<file path="src/rtl/swc_rtu_rsp_queue.sv">
// Per-port FWFT queue of RTU forwarding decisions feeding the core's rtu_rsp handshake.
// Optional overflow counter is compiled in by defining SWC_RTU_RSP_OVF_CNT_EN.
module swc_rtu_rsp_queue #(
    parameter int g_num_ports  = 8,
    parameter int g_prio_width = 3,
    parameter int g_fifo_depth = 4
) (
    input  logic                              clk_i,
    input  logic                              rst_i,
    input  logic                              wr_i,
    input  logic [g_num_ports-1:0]            wr_mask_i,
    input  logic                              wr_drop_i,
    input  logic [g_prio_width-1:0]           wr_prio_i,
    output logic                              full_o,
    output logic                              rtu_rsp_valid_o,
    input  logic                              rtu_rsp_ack_i,
    output logic [g_num_ports-1:0]            rtu_dst_port_mask_o,
    output logic                              rtu_drop_o,
    output logic [g_prio_width-1:0]           rtu_prio_o,
    output logic [$clog2(g_fifo_depth):0]     level_o,
    output logic [15:0]                       ovf_cnt_o
);

    localparam int AW = $clog2(g_fifo_depth);
    localparam int LW = AW + 1;

    typedef struct packed {
        logic [g_num_ports-1:0]  mask;
        logic                    drop;
        logic [g_prio_width-1:0] prio;
    } entry_t;

    entry_t          mem_q [g_fifo_depth];
    logic [AW-1:0]   wr_ptr_q;
    logic [AW-1:0]   rd_ptr_q;
    logic [LW-1:0]   level_q;
    logic [LW-1:0]   level_d;
    logic            full;
    logic            valid;
    logic            push;
    logic            pop;
    entry_t          head;

    assign full  = (level_q == LW'(g_fifo_depth));
    assign valid = (level_q != '0);
    assign pop   = rtu_rsp_ack_i && valid;
    // A full queue still accepts a write when the head leaves in the same cycle.
    assign push  = wr_i && (!full || pop);

    always_comb begin
        level_d = level_q;
        unique case ({push, pop})
            2'b10:   level_d = level_q + LW'(1);
            2'b01:   level_d = level_q - LW'(1);
            default: level_d = level_q;
        endcase
    end

    always_ff @(posedge clk_i or posedge rst_i) begin
        if (rst_i) begin
            wr_ptr_q <= '0;
            rd_ptr_q <= '0;
            level_q  <= '0;
        end else begin
            if (push) wr_ptr_q <= wr_ptr_q + AW'(1);
            if (pop)  rd_ptr_q <= rd_ptr_q + AW'(1);
            level_q <= level_d;
        end
    end

    always_ff @(posedge clk_i or posedge rst_i) begin
        if (rst_i) begin
            for (int i = 0; i < g_fifo_depth; i++) mem_q[i] <= '0;
        end else if (push) begin
            mem_q[wr_ptr_q] <= '{mask: wr_mask_i, drop: wr_drop_i, prio: wr_prio_i};
        end
    end

    assign head                = mem_q[rd_ptr_q];
    assign rtu_dst_port_mask_o = head.mask;
    assign rtu_drop_o          = head.drop;
    assign rtu_prio_o          = head.prio;
    assign rtu_rsp_valid_o     = valid;
    assign full_o              = full;
    assign level_o             = level_q;

`ifdef SWC_RTU_RSP_OVF_CNT_EN
    logic        ovf;
    logic [15:0] ovf_cnt_q;
    logic [15:0] ovf_cnt_d;

    assign ovf = wr_i && full && !pop;

    always_comb begin
        ovf_cnt_d = ovf_cnt_q;
        if (ovf && (ovf_cnt_q != 16'hFFFF)) ovf_cnt_d = ovf_cnt_q + 16'd1;
    end

    always_ff @(posedge clk_i or posedge rst_i) begin
        if (rst_i) ovf_cnt_q <= '0;
        else       ovf_cnt_q <= ovf_cnt_d;
    end

    assign ovf_cnt_o = ovf_cnt_q;
`else
    assign ovf_cnt_o = '0;
`endif

endmodule

</file>
<file path="config.mk">
export PLATFORM = ihp-sg13g2
export DESIGN_NAME = swc_rtu_rsp_queue
export DESIGN_NICKNAME = d
export VERILOG_FILES = /design/src/rtl/swc_rtu_rsp_queue.sv
export SDC_FILE = /design/constraint.sdc
export NUM_CORES = 1
export LEC_CHECK = 0
export BUFFER_PORTS_ARGS = -buffer_cell sg13g2_buf_4
export CAP_MARGIN = 10
export CORE_ASPECT_RATIO = 1.75
export CORE_MARGIN = 20
export CORE_UTILIZATION = 55
export DETAILED_ROUTE_END_ITERATION = 16
export PLACE_DENSITY = 0.91
export SYNTH_ARGS = -nofsm -noshare
export SYNTH_HDL_FRONTEND = slang
export SYNTH_SLANG_ARGS = --single-unit
</file>
<file path="constraint.sdc">
create_clock -name clk_i -period 2 [get_ports clk_i]
set_input_delay 0.4 -clock clk_i [delete_from_list [all_inputs] [get_ports clk_i]]
set_output_delay 0.4 -clock clk_i [all_outputs]
set_load 0.02 [all_outputs]
</file>
==> results of run 1 <==
## flip-flops by register name, summed over array words and instances, names as in the netlist
signal	cells
mem_q	48
wr_ptr_q	2
level_o	3
rd_ptr_q	2
## kinds of logic after synthesis
kind of cell              Yosys count  share of synthesized area (%)
AOI/OAI and AO/OA                  10                           2.06
and+or+nand+nor                    21                           4.36
xor gates and xnor gates            5                           1.56
muxes                              60                           28.5
buffers and inverters              30                           5.64
DFF                                55                           57.8
other                               1                          0.156
## report_power, final
| group | total [W] | internal [W] | switching, W |
|---|---|---|---|
| Sequential | 0.00248 | 0.00224 | 0.000235 |
| Clock | 0.000382 | 0.000167 | 0.000214 |
| Combinational | 0.00156 | 0.000952 | 0.000606 |
## worst max-delay path: cells and delay by family (launching register included)
| kind | cells | cell delay (ns) |
|---|---|---|
| flip-flops | 1 | 0.40 |
| buffers and inverters | 2 | 0.36 |
| multiplexers | 1 | 0.28 |
## final timing paths
check | from | end | slack [ns] | depth (start not counted)
hold / removal | wr_ptr_q[0] | wr_ptr_q[0] | 0.30 | 1
setup reg to reg | level_o[2] | mem_q[44] | 0.58 | 5
max in group asynchronous | rst_i | wr_ptr_q[0] | 0.99 | 4
setup / recovery | rd_ptr_q[0] | rtu_drop_o | 0.32 | 3
min in group asynchronous | rst_i | mem_q[44] | 0.54 | 2
hold reg to reg | wr_ptr_q[0] | wr_ptr_q[0] | 0.30 | 1
## area by class of cell
class	count	area [sq um]
fillers	352	2830
flip-flops and latches	55	2690
multi-input cells	96	1700
repair buffers	50	601
clock buffers	9	131
tie cells	16	116
inverters	5	27.2
clock inverters	1	5.44
## metrics by stage
step           total power [W]  std cells
2_1_floorplan          0.00352        197
3_3_place_gp           0.00402        222
3_5_place_dp           0.00408        222
4_1_cts                0.00446        232
5_1_grt                0.00462        232
6_report               0.00442        232
## routing by layer
metal | track usage, % | vias to the layer above | routed length, um
Metal1 | - | 779 | -
Metal2 | 17.3 | 711 | 4280
Metal3 | 8.30 | 27 | 2960
Metal4 | 0 | 0 | 100
Metal5 | 0 | - | 0
## layout by cell type, fill, tap and decap left out, drive strengths merged, types with 4 or more instances in the layout
| cell | count |
|---|---|
| and2 | 4 |
| mux4 | 12 |
| inv | 6 |
| buf | 59 |
| dfrbpq | 55 |
| mux2 | 48 |
| nand2 | 5 |
| xnor2 | 4 |
| o21ai | 6 |
| tielo | 16 |
==> reports/qor.csv, run 1 <==
stage;metric;value;unit
status;outcome;finished, final reports clean;
timing;skew;0.00458;ns
yosys;synthesis.yosys.warnings;1;
floorplan;core_region_area;8100;sq um
route;route.antenna.remaining_nets;0;
power_and_ir_drop;cellPowerDensity;838;nW/um^2
route;wl_final;7340;um
route;remaining_drc_errors;0;
setup_path;critical_path.max_fanout;8;
timing;timing.final.ws_setup;0.324;ns
placement;dp.final_hpwl;5630;um
yosys;yosys-top-cells-area;sg13g2_dfrbpq_1 (58%), sg13g2_mux2_1 (19%), sg13g2_mux4_1 (9.8%);
timing;finalCritPeriodShare;83.8;%
clock_tree;worst_setup_hold_path_clk_slew;0.05;ns
setup_path;start_kind;flip-flop;
grt;antenna_violations_before_repair;0;
setup_path;timing.critical_path.arrival;1.28;ns
placement;dp_worst_setup_slack;0.315;ns
clock_tree;cts_inserted_buffers;9;
floorplan;effective_utilization_at_floorplan;57.6;%
placement;detailed_place.area;5140;sq um
clock_tree;ctsHoldBuffers;0;
setup_path;crit_slowest_cell;sg13g2_dfrbpq_1;
timing;rsz_0062_raised_after_global_routing;false;
timing;hold_slack;0.301;ns
placement;place_congestion;0.519;
timing;setup-tns-final;0;ns
power_and_ir_drop;max-vdd-ir-drop;6.05;mV
floorplan;die-width;110;um
clock_tree;clkSinkCount;55;
grt;largest_net_degree_at_the_start_of_global_routing;9;
route;drt-vias-per-instance;6.54;
floorplan;tapCellCount;0;
clock_tree;insertion_delay;0.23;ns
timing;max_freq;597;MHz
yosys;post_synth.cell_area_avg;25.6;sq um
setup_path;critical_path.cell_chain;buf_2, mux4_1, buf_4;
route;routed_length_per_instance;31.6;um
clock_tree;postCtsResizedCells;0;
grt;global_route_wire_length_before_repair;11400;um
route;detailroute.via_count;1517;
clock_tree;clock_tree.root_cell;sg13g2_buf_4;
timing;maxSlewViolCount;0;
timing;tightest_slew;0.631;ns
yosys;synth.lib_cells_used.distinct;25;
finish;final_util;65.1;%
floorplan;top_level_ports;49;
floorplan;dieHeight;162;um
timing;final_hold_viol_count;0;
setup_path;criticalPathCategory;flip-flop to primary output;
clock_tree;ctsHtreeMaxLevel;3;
job;maxCapViolations;0;
placement;io_buffer_count;32;
floorplan;fp-row-count;31;
yosys;synth_commonest_cells;sg13g2_dfrbpq_1 (55), sg13g2_mux2_1 (48), sg13g2_buf_1 (17);
setup_path;end_kind;primary output;
finish;final_cell_area;5270;sq um
finish;synthToLayoutAreaGrowth;13.1;%
power_and_ir_drop;leakage_power;218;nW
yosys;synth_cells;182;
yosys;yosys.cell_count.top_type;sg13g2_dfrbpq_1;
setup_path;cpPeakStageDelay;0.40;ns
grt;grt_remaining_overflow;0;
finish;num-nets-final;249;
yosys;synth_top_area_cell;sg13g2_dfrbpq_1;
finish;antenna_cells;0;
grt;first_global_vias;1664;
yosys;mappedNetlistArea;4660;sq um
clock_tree;clock_path_buffers;2;
timing;period_minus_slack;1.68;ns
min_path;hold_path.class;flip-flop to flip-flop;
yosys;ys_seq_area_share;57.8;%
timing;max_slew_margin;74.8;%
finish;post_route_cells_drive_above_1_share;20.7;%
yosys;synth_top_cell_area_share;57.8;%
route;detail_route.first_pass.iterations;4;
route;drt_iter0_drc;53;
grt;grt.total_usage;6.08;%
yosys;ys_dominant_reg_cell;sg13g2_dfrbpq_1;
timing;setup_viol_count_final;0;
yosys;synth-seq-cells;55;
setup_path;data_required_time_at_the_worst_endpoint;1.60;ns
clock_tree;cts_setup_buffers;0;
timing;drv_fanout;0;
clock_tree;cts_tree;done;
floorplan;dieArea;17700;sq um
No activity file was read; power rests on OpenSTA's default activity.
==> run 2, diff against run 1 <==
Settings changed: CORE_UTILIZATION 55 to 50, PLACE_DENSITY 0.91 to 0.87.
Clock period 2 ns to 1.5 ns, I/O delays scaled along.
==> reports/qor.csv, run 2 (synthesized netlist as in run 1, its figures left out) <==
stage;metric;value;unit
status;outcome;finished, final reports clean;
floorplan;die-width;113;um
setup_path;cpPeakStageDelay;0.35;ns
finish;final_common_cell;sg13g2_dfrbpq_1;
setup_path;start_kind;flip-flop;
setup_path;timing.critical_path.arrival;1.07;ns
floorplan;core_region_area;9040;sq um
setup_path;data_required_time_at_the_worst_endpoint;1.20;ns
timing;finalCritPeriodShare;91.5;%
clock_tree;insertion_delay;0.24;ns
finish;largest_register_ff_count;48;
clock_tree;ctsHtreeMaxLevel;3;
route;remaining_drc_errors;0;
timing;maxSlewViolCount;0;
finish;post_layout_nonfiller_instances;236;
floorplan;dieHeight;168;um
power_and_ir_drop;max-vdd-ir-drop;4.60;mV
timing;skew;0.00478;ns
timing;setup-tns-final;0;ns
timing;drv_fanout;0;
grt;global_route_wire_length_before_repair;11300;um
setup_path;criticalPathCategory;flip-flop to primary output;
setup_path;critical_path.cell_chain;buf_8, mux4_1, buf_4;
clock_tree;clkSinkCount;55;
floorplan;tapCellCount;0;
route;route.antenna.remaining_nets;0;
floorplan;dieArea;19000;sq um
timing;tightest_slew;0.266;ns
floorplan;fp-row-count;33;
grt;grt_remaining_overflow;0;
timing;final_hold_viol_count;0;
grt;grt.total_usage;5.71;%
timing;setup_viol_count_final;0;
clock_tree;cts_tree;done;
finish;num-nets-final;253;
grt;largest_net_degree_at_the_start_of_global_routing;9;
clock_tree;clock_tree.root_cell;sg13g2_buf_4;
timing;max_slew_margin;89.4;%
timing;period_minus_slack;1.37;ns
grt;first_global_vias;1636;
clock_tree;clock_path_buffers;2;
finish;synthToLayoutAreaGrowth;14.9;%
placement;dp_worst_setup_slack;0.228;ns
route;detailroute.via_count;1484;
power_and_ir_drop;leakage_power;267;nW
finish;post_route_cells_drive_above_1_share;22.0;%
timing;rsz_0062_raised_after_global_routing;false;
route;wl_final;7150;um
placement;io_buffer_count;32;
finish;regMostFlops;mem_q;
setup_path;crit_slowest_cell;sg13g2_dfrbpq_1;
route;detail_route.first_pass.iterations;4;
route;drt-vias-per-instance;6.29;
min_path;hold_path.class;input port to flip-flop;
timing;max_freq;728;MHz
placement;place_congestion;0.524;
floorplan;effective_utilization_at_floorplan;51.6;%
finish;antenna_cells;0;
route;routed_length_per_instance;30.3;um
setup_path;end_kind;primary output;
clock_tree;ctsHoldBuffers;0;
clock_tree;cts_setup_buffers;0;
power_and_ir_drop;cellPowerDensity;1100;nW/um^2
job;maxCapViolations;0;
route;drt_iter0_drc;64;
grt;antenna_violations_before_repair;0;
finish;most-common-layout-cells;sg13g2_dfrbpq_1 (55), sg13g2_mux2_1 (48), sg13g2_buf_4 (42), sg13g2_tielo (16), sg13g2_buf_1 (15);
placement;dp.final_hpwl;5710;um
floorplan;top_level_ports;49;
setup_path;critical_path.max_fanout;8;
placement;post-place-cells;226;
clock_tree;worst_setup_hold_path_clk_slew;0.05;ns
clock_tree;postCtsResizedCells;0;
timing;timing.final.ws_setup;0.127;ns
clock_tree;cts_inserted_buffers;9;
==> run 2: per-layer routing <==
metal	global-route usage, %	wire length, um	share of wire (%)
Metal2	15.7	4190	59
Metal3	7.98	2850	40
Metal4	0	112	1.6
Metal5	0	0	0
==> run 2: power by group <==
group | switching (W) | internal [W]
Sequential | 0.000275 | 0.00299
Clock | 0.000290 | 0.000223
Combinational | 0.000824 | 0.00131
==> run 2: worst max-delay path, delay by kind of cell, from the launching register on <==
family,cells,cell delay (ns)
buffers and inverters,2,0.26
flip-flops,1,0.35
multiplexers,1,0.23
==> run 2: final timing paths <==
| kind | from | end | cells past startpoint | slack, ns |
|---|---|---|---|---|
| min in group asynchronous | rst_i | mem_q[15] | 2 | 0.42 |
| max in group asynchronous | rst_i | mem_q[29] | 3 | 0.77 |
| setup / recovery | rd_ptr_q[1] | rtu_prio_o[0] | 3 | 0.13 |
| setup reg to reg | level_o[2] | mem_q[5] | 5 | 0.42 |
| hold / removal | wr_mask_i[5] | mem_q[21] | 2 | 0.26 |
| hold reg to reg | wr_ptr_q[0] | wr_ptr_q[0] | 1 | 0.30 |
==> run 2: area by class of cell <==
type                            count  area [sq um]
Inverter                            5          27.2
Clock inverter                      1          5.44
Fill cell                         459          3680
Multi-Input combinational cell     96          1700
Timing Repair Buffer               54           686
Sequential cell                    55          2690
Tie cell                           16           116
Clock buffer                        9           131
==> run 2: per-stage QoR <==
stage | instance area, sq um | util [%] | hold WS [ns] | total power (W)
3_5_place_dp | 5220 | 57.8 | 0.295 | 0.00547
6_report | 5360 | 59.3 | 0.258 | 0.00592
5_1_grt | 5360 | 59.3 | 0.230 | 0.00620
4_1_cts | 5360 | 59.3 | 0.250 | 0.00598
3_3_place_gp | 5220 | 57.8 | 0.291 | 0.00543
2_1_floorplan | 4770 | - | 0.270 | 0.00470
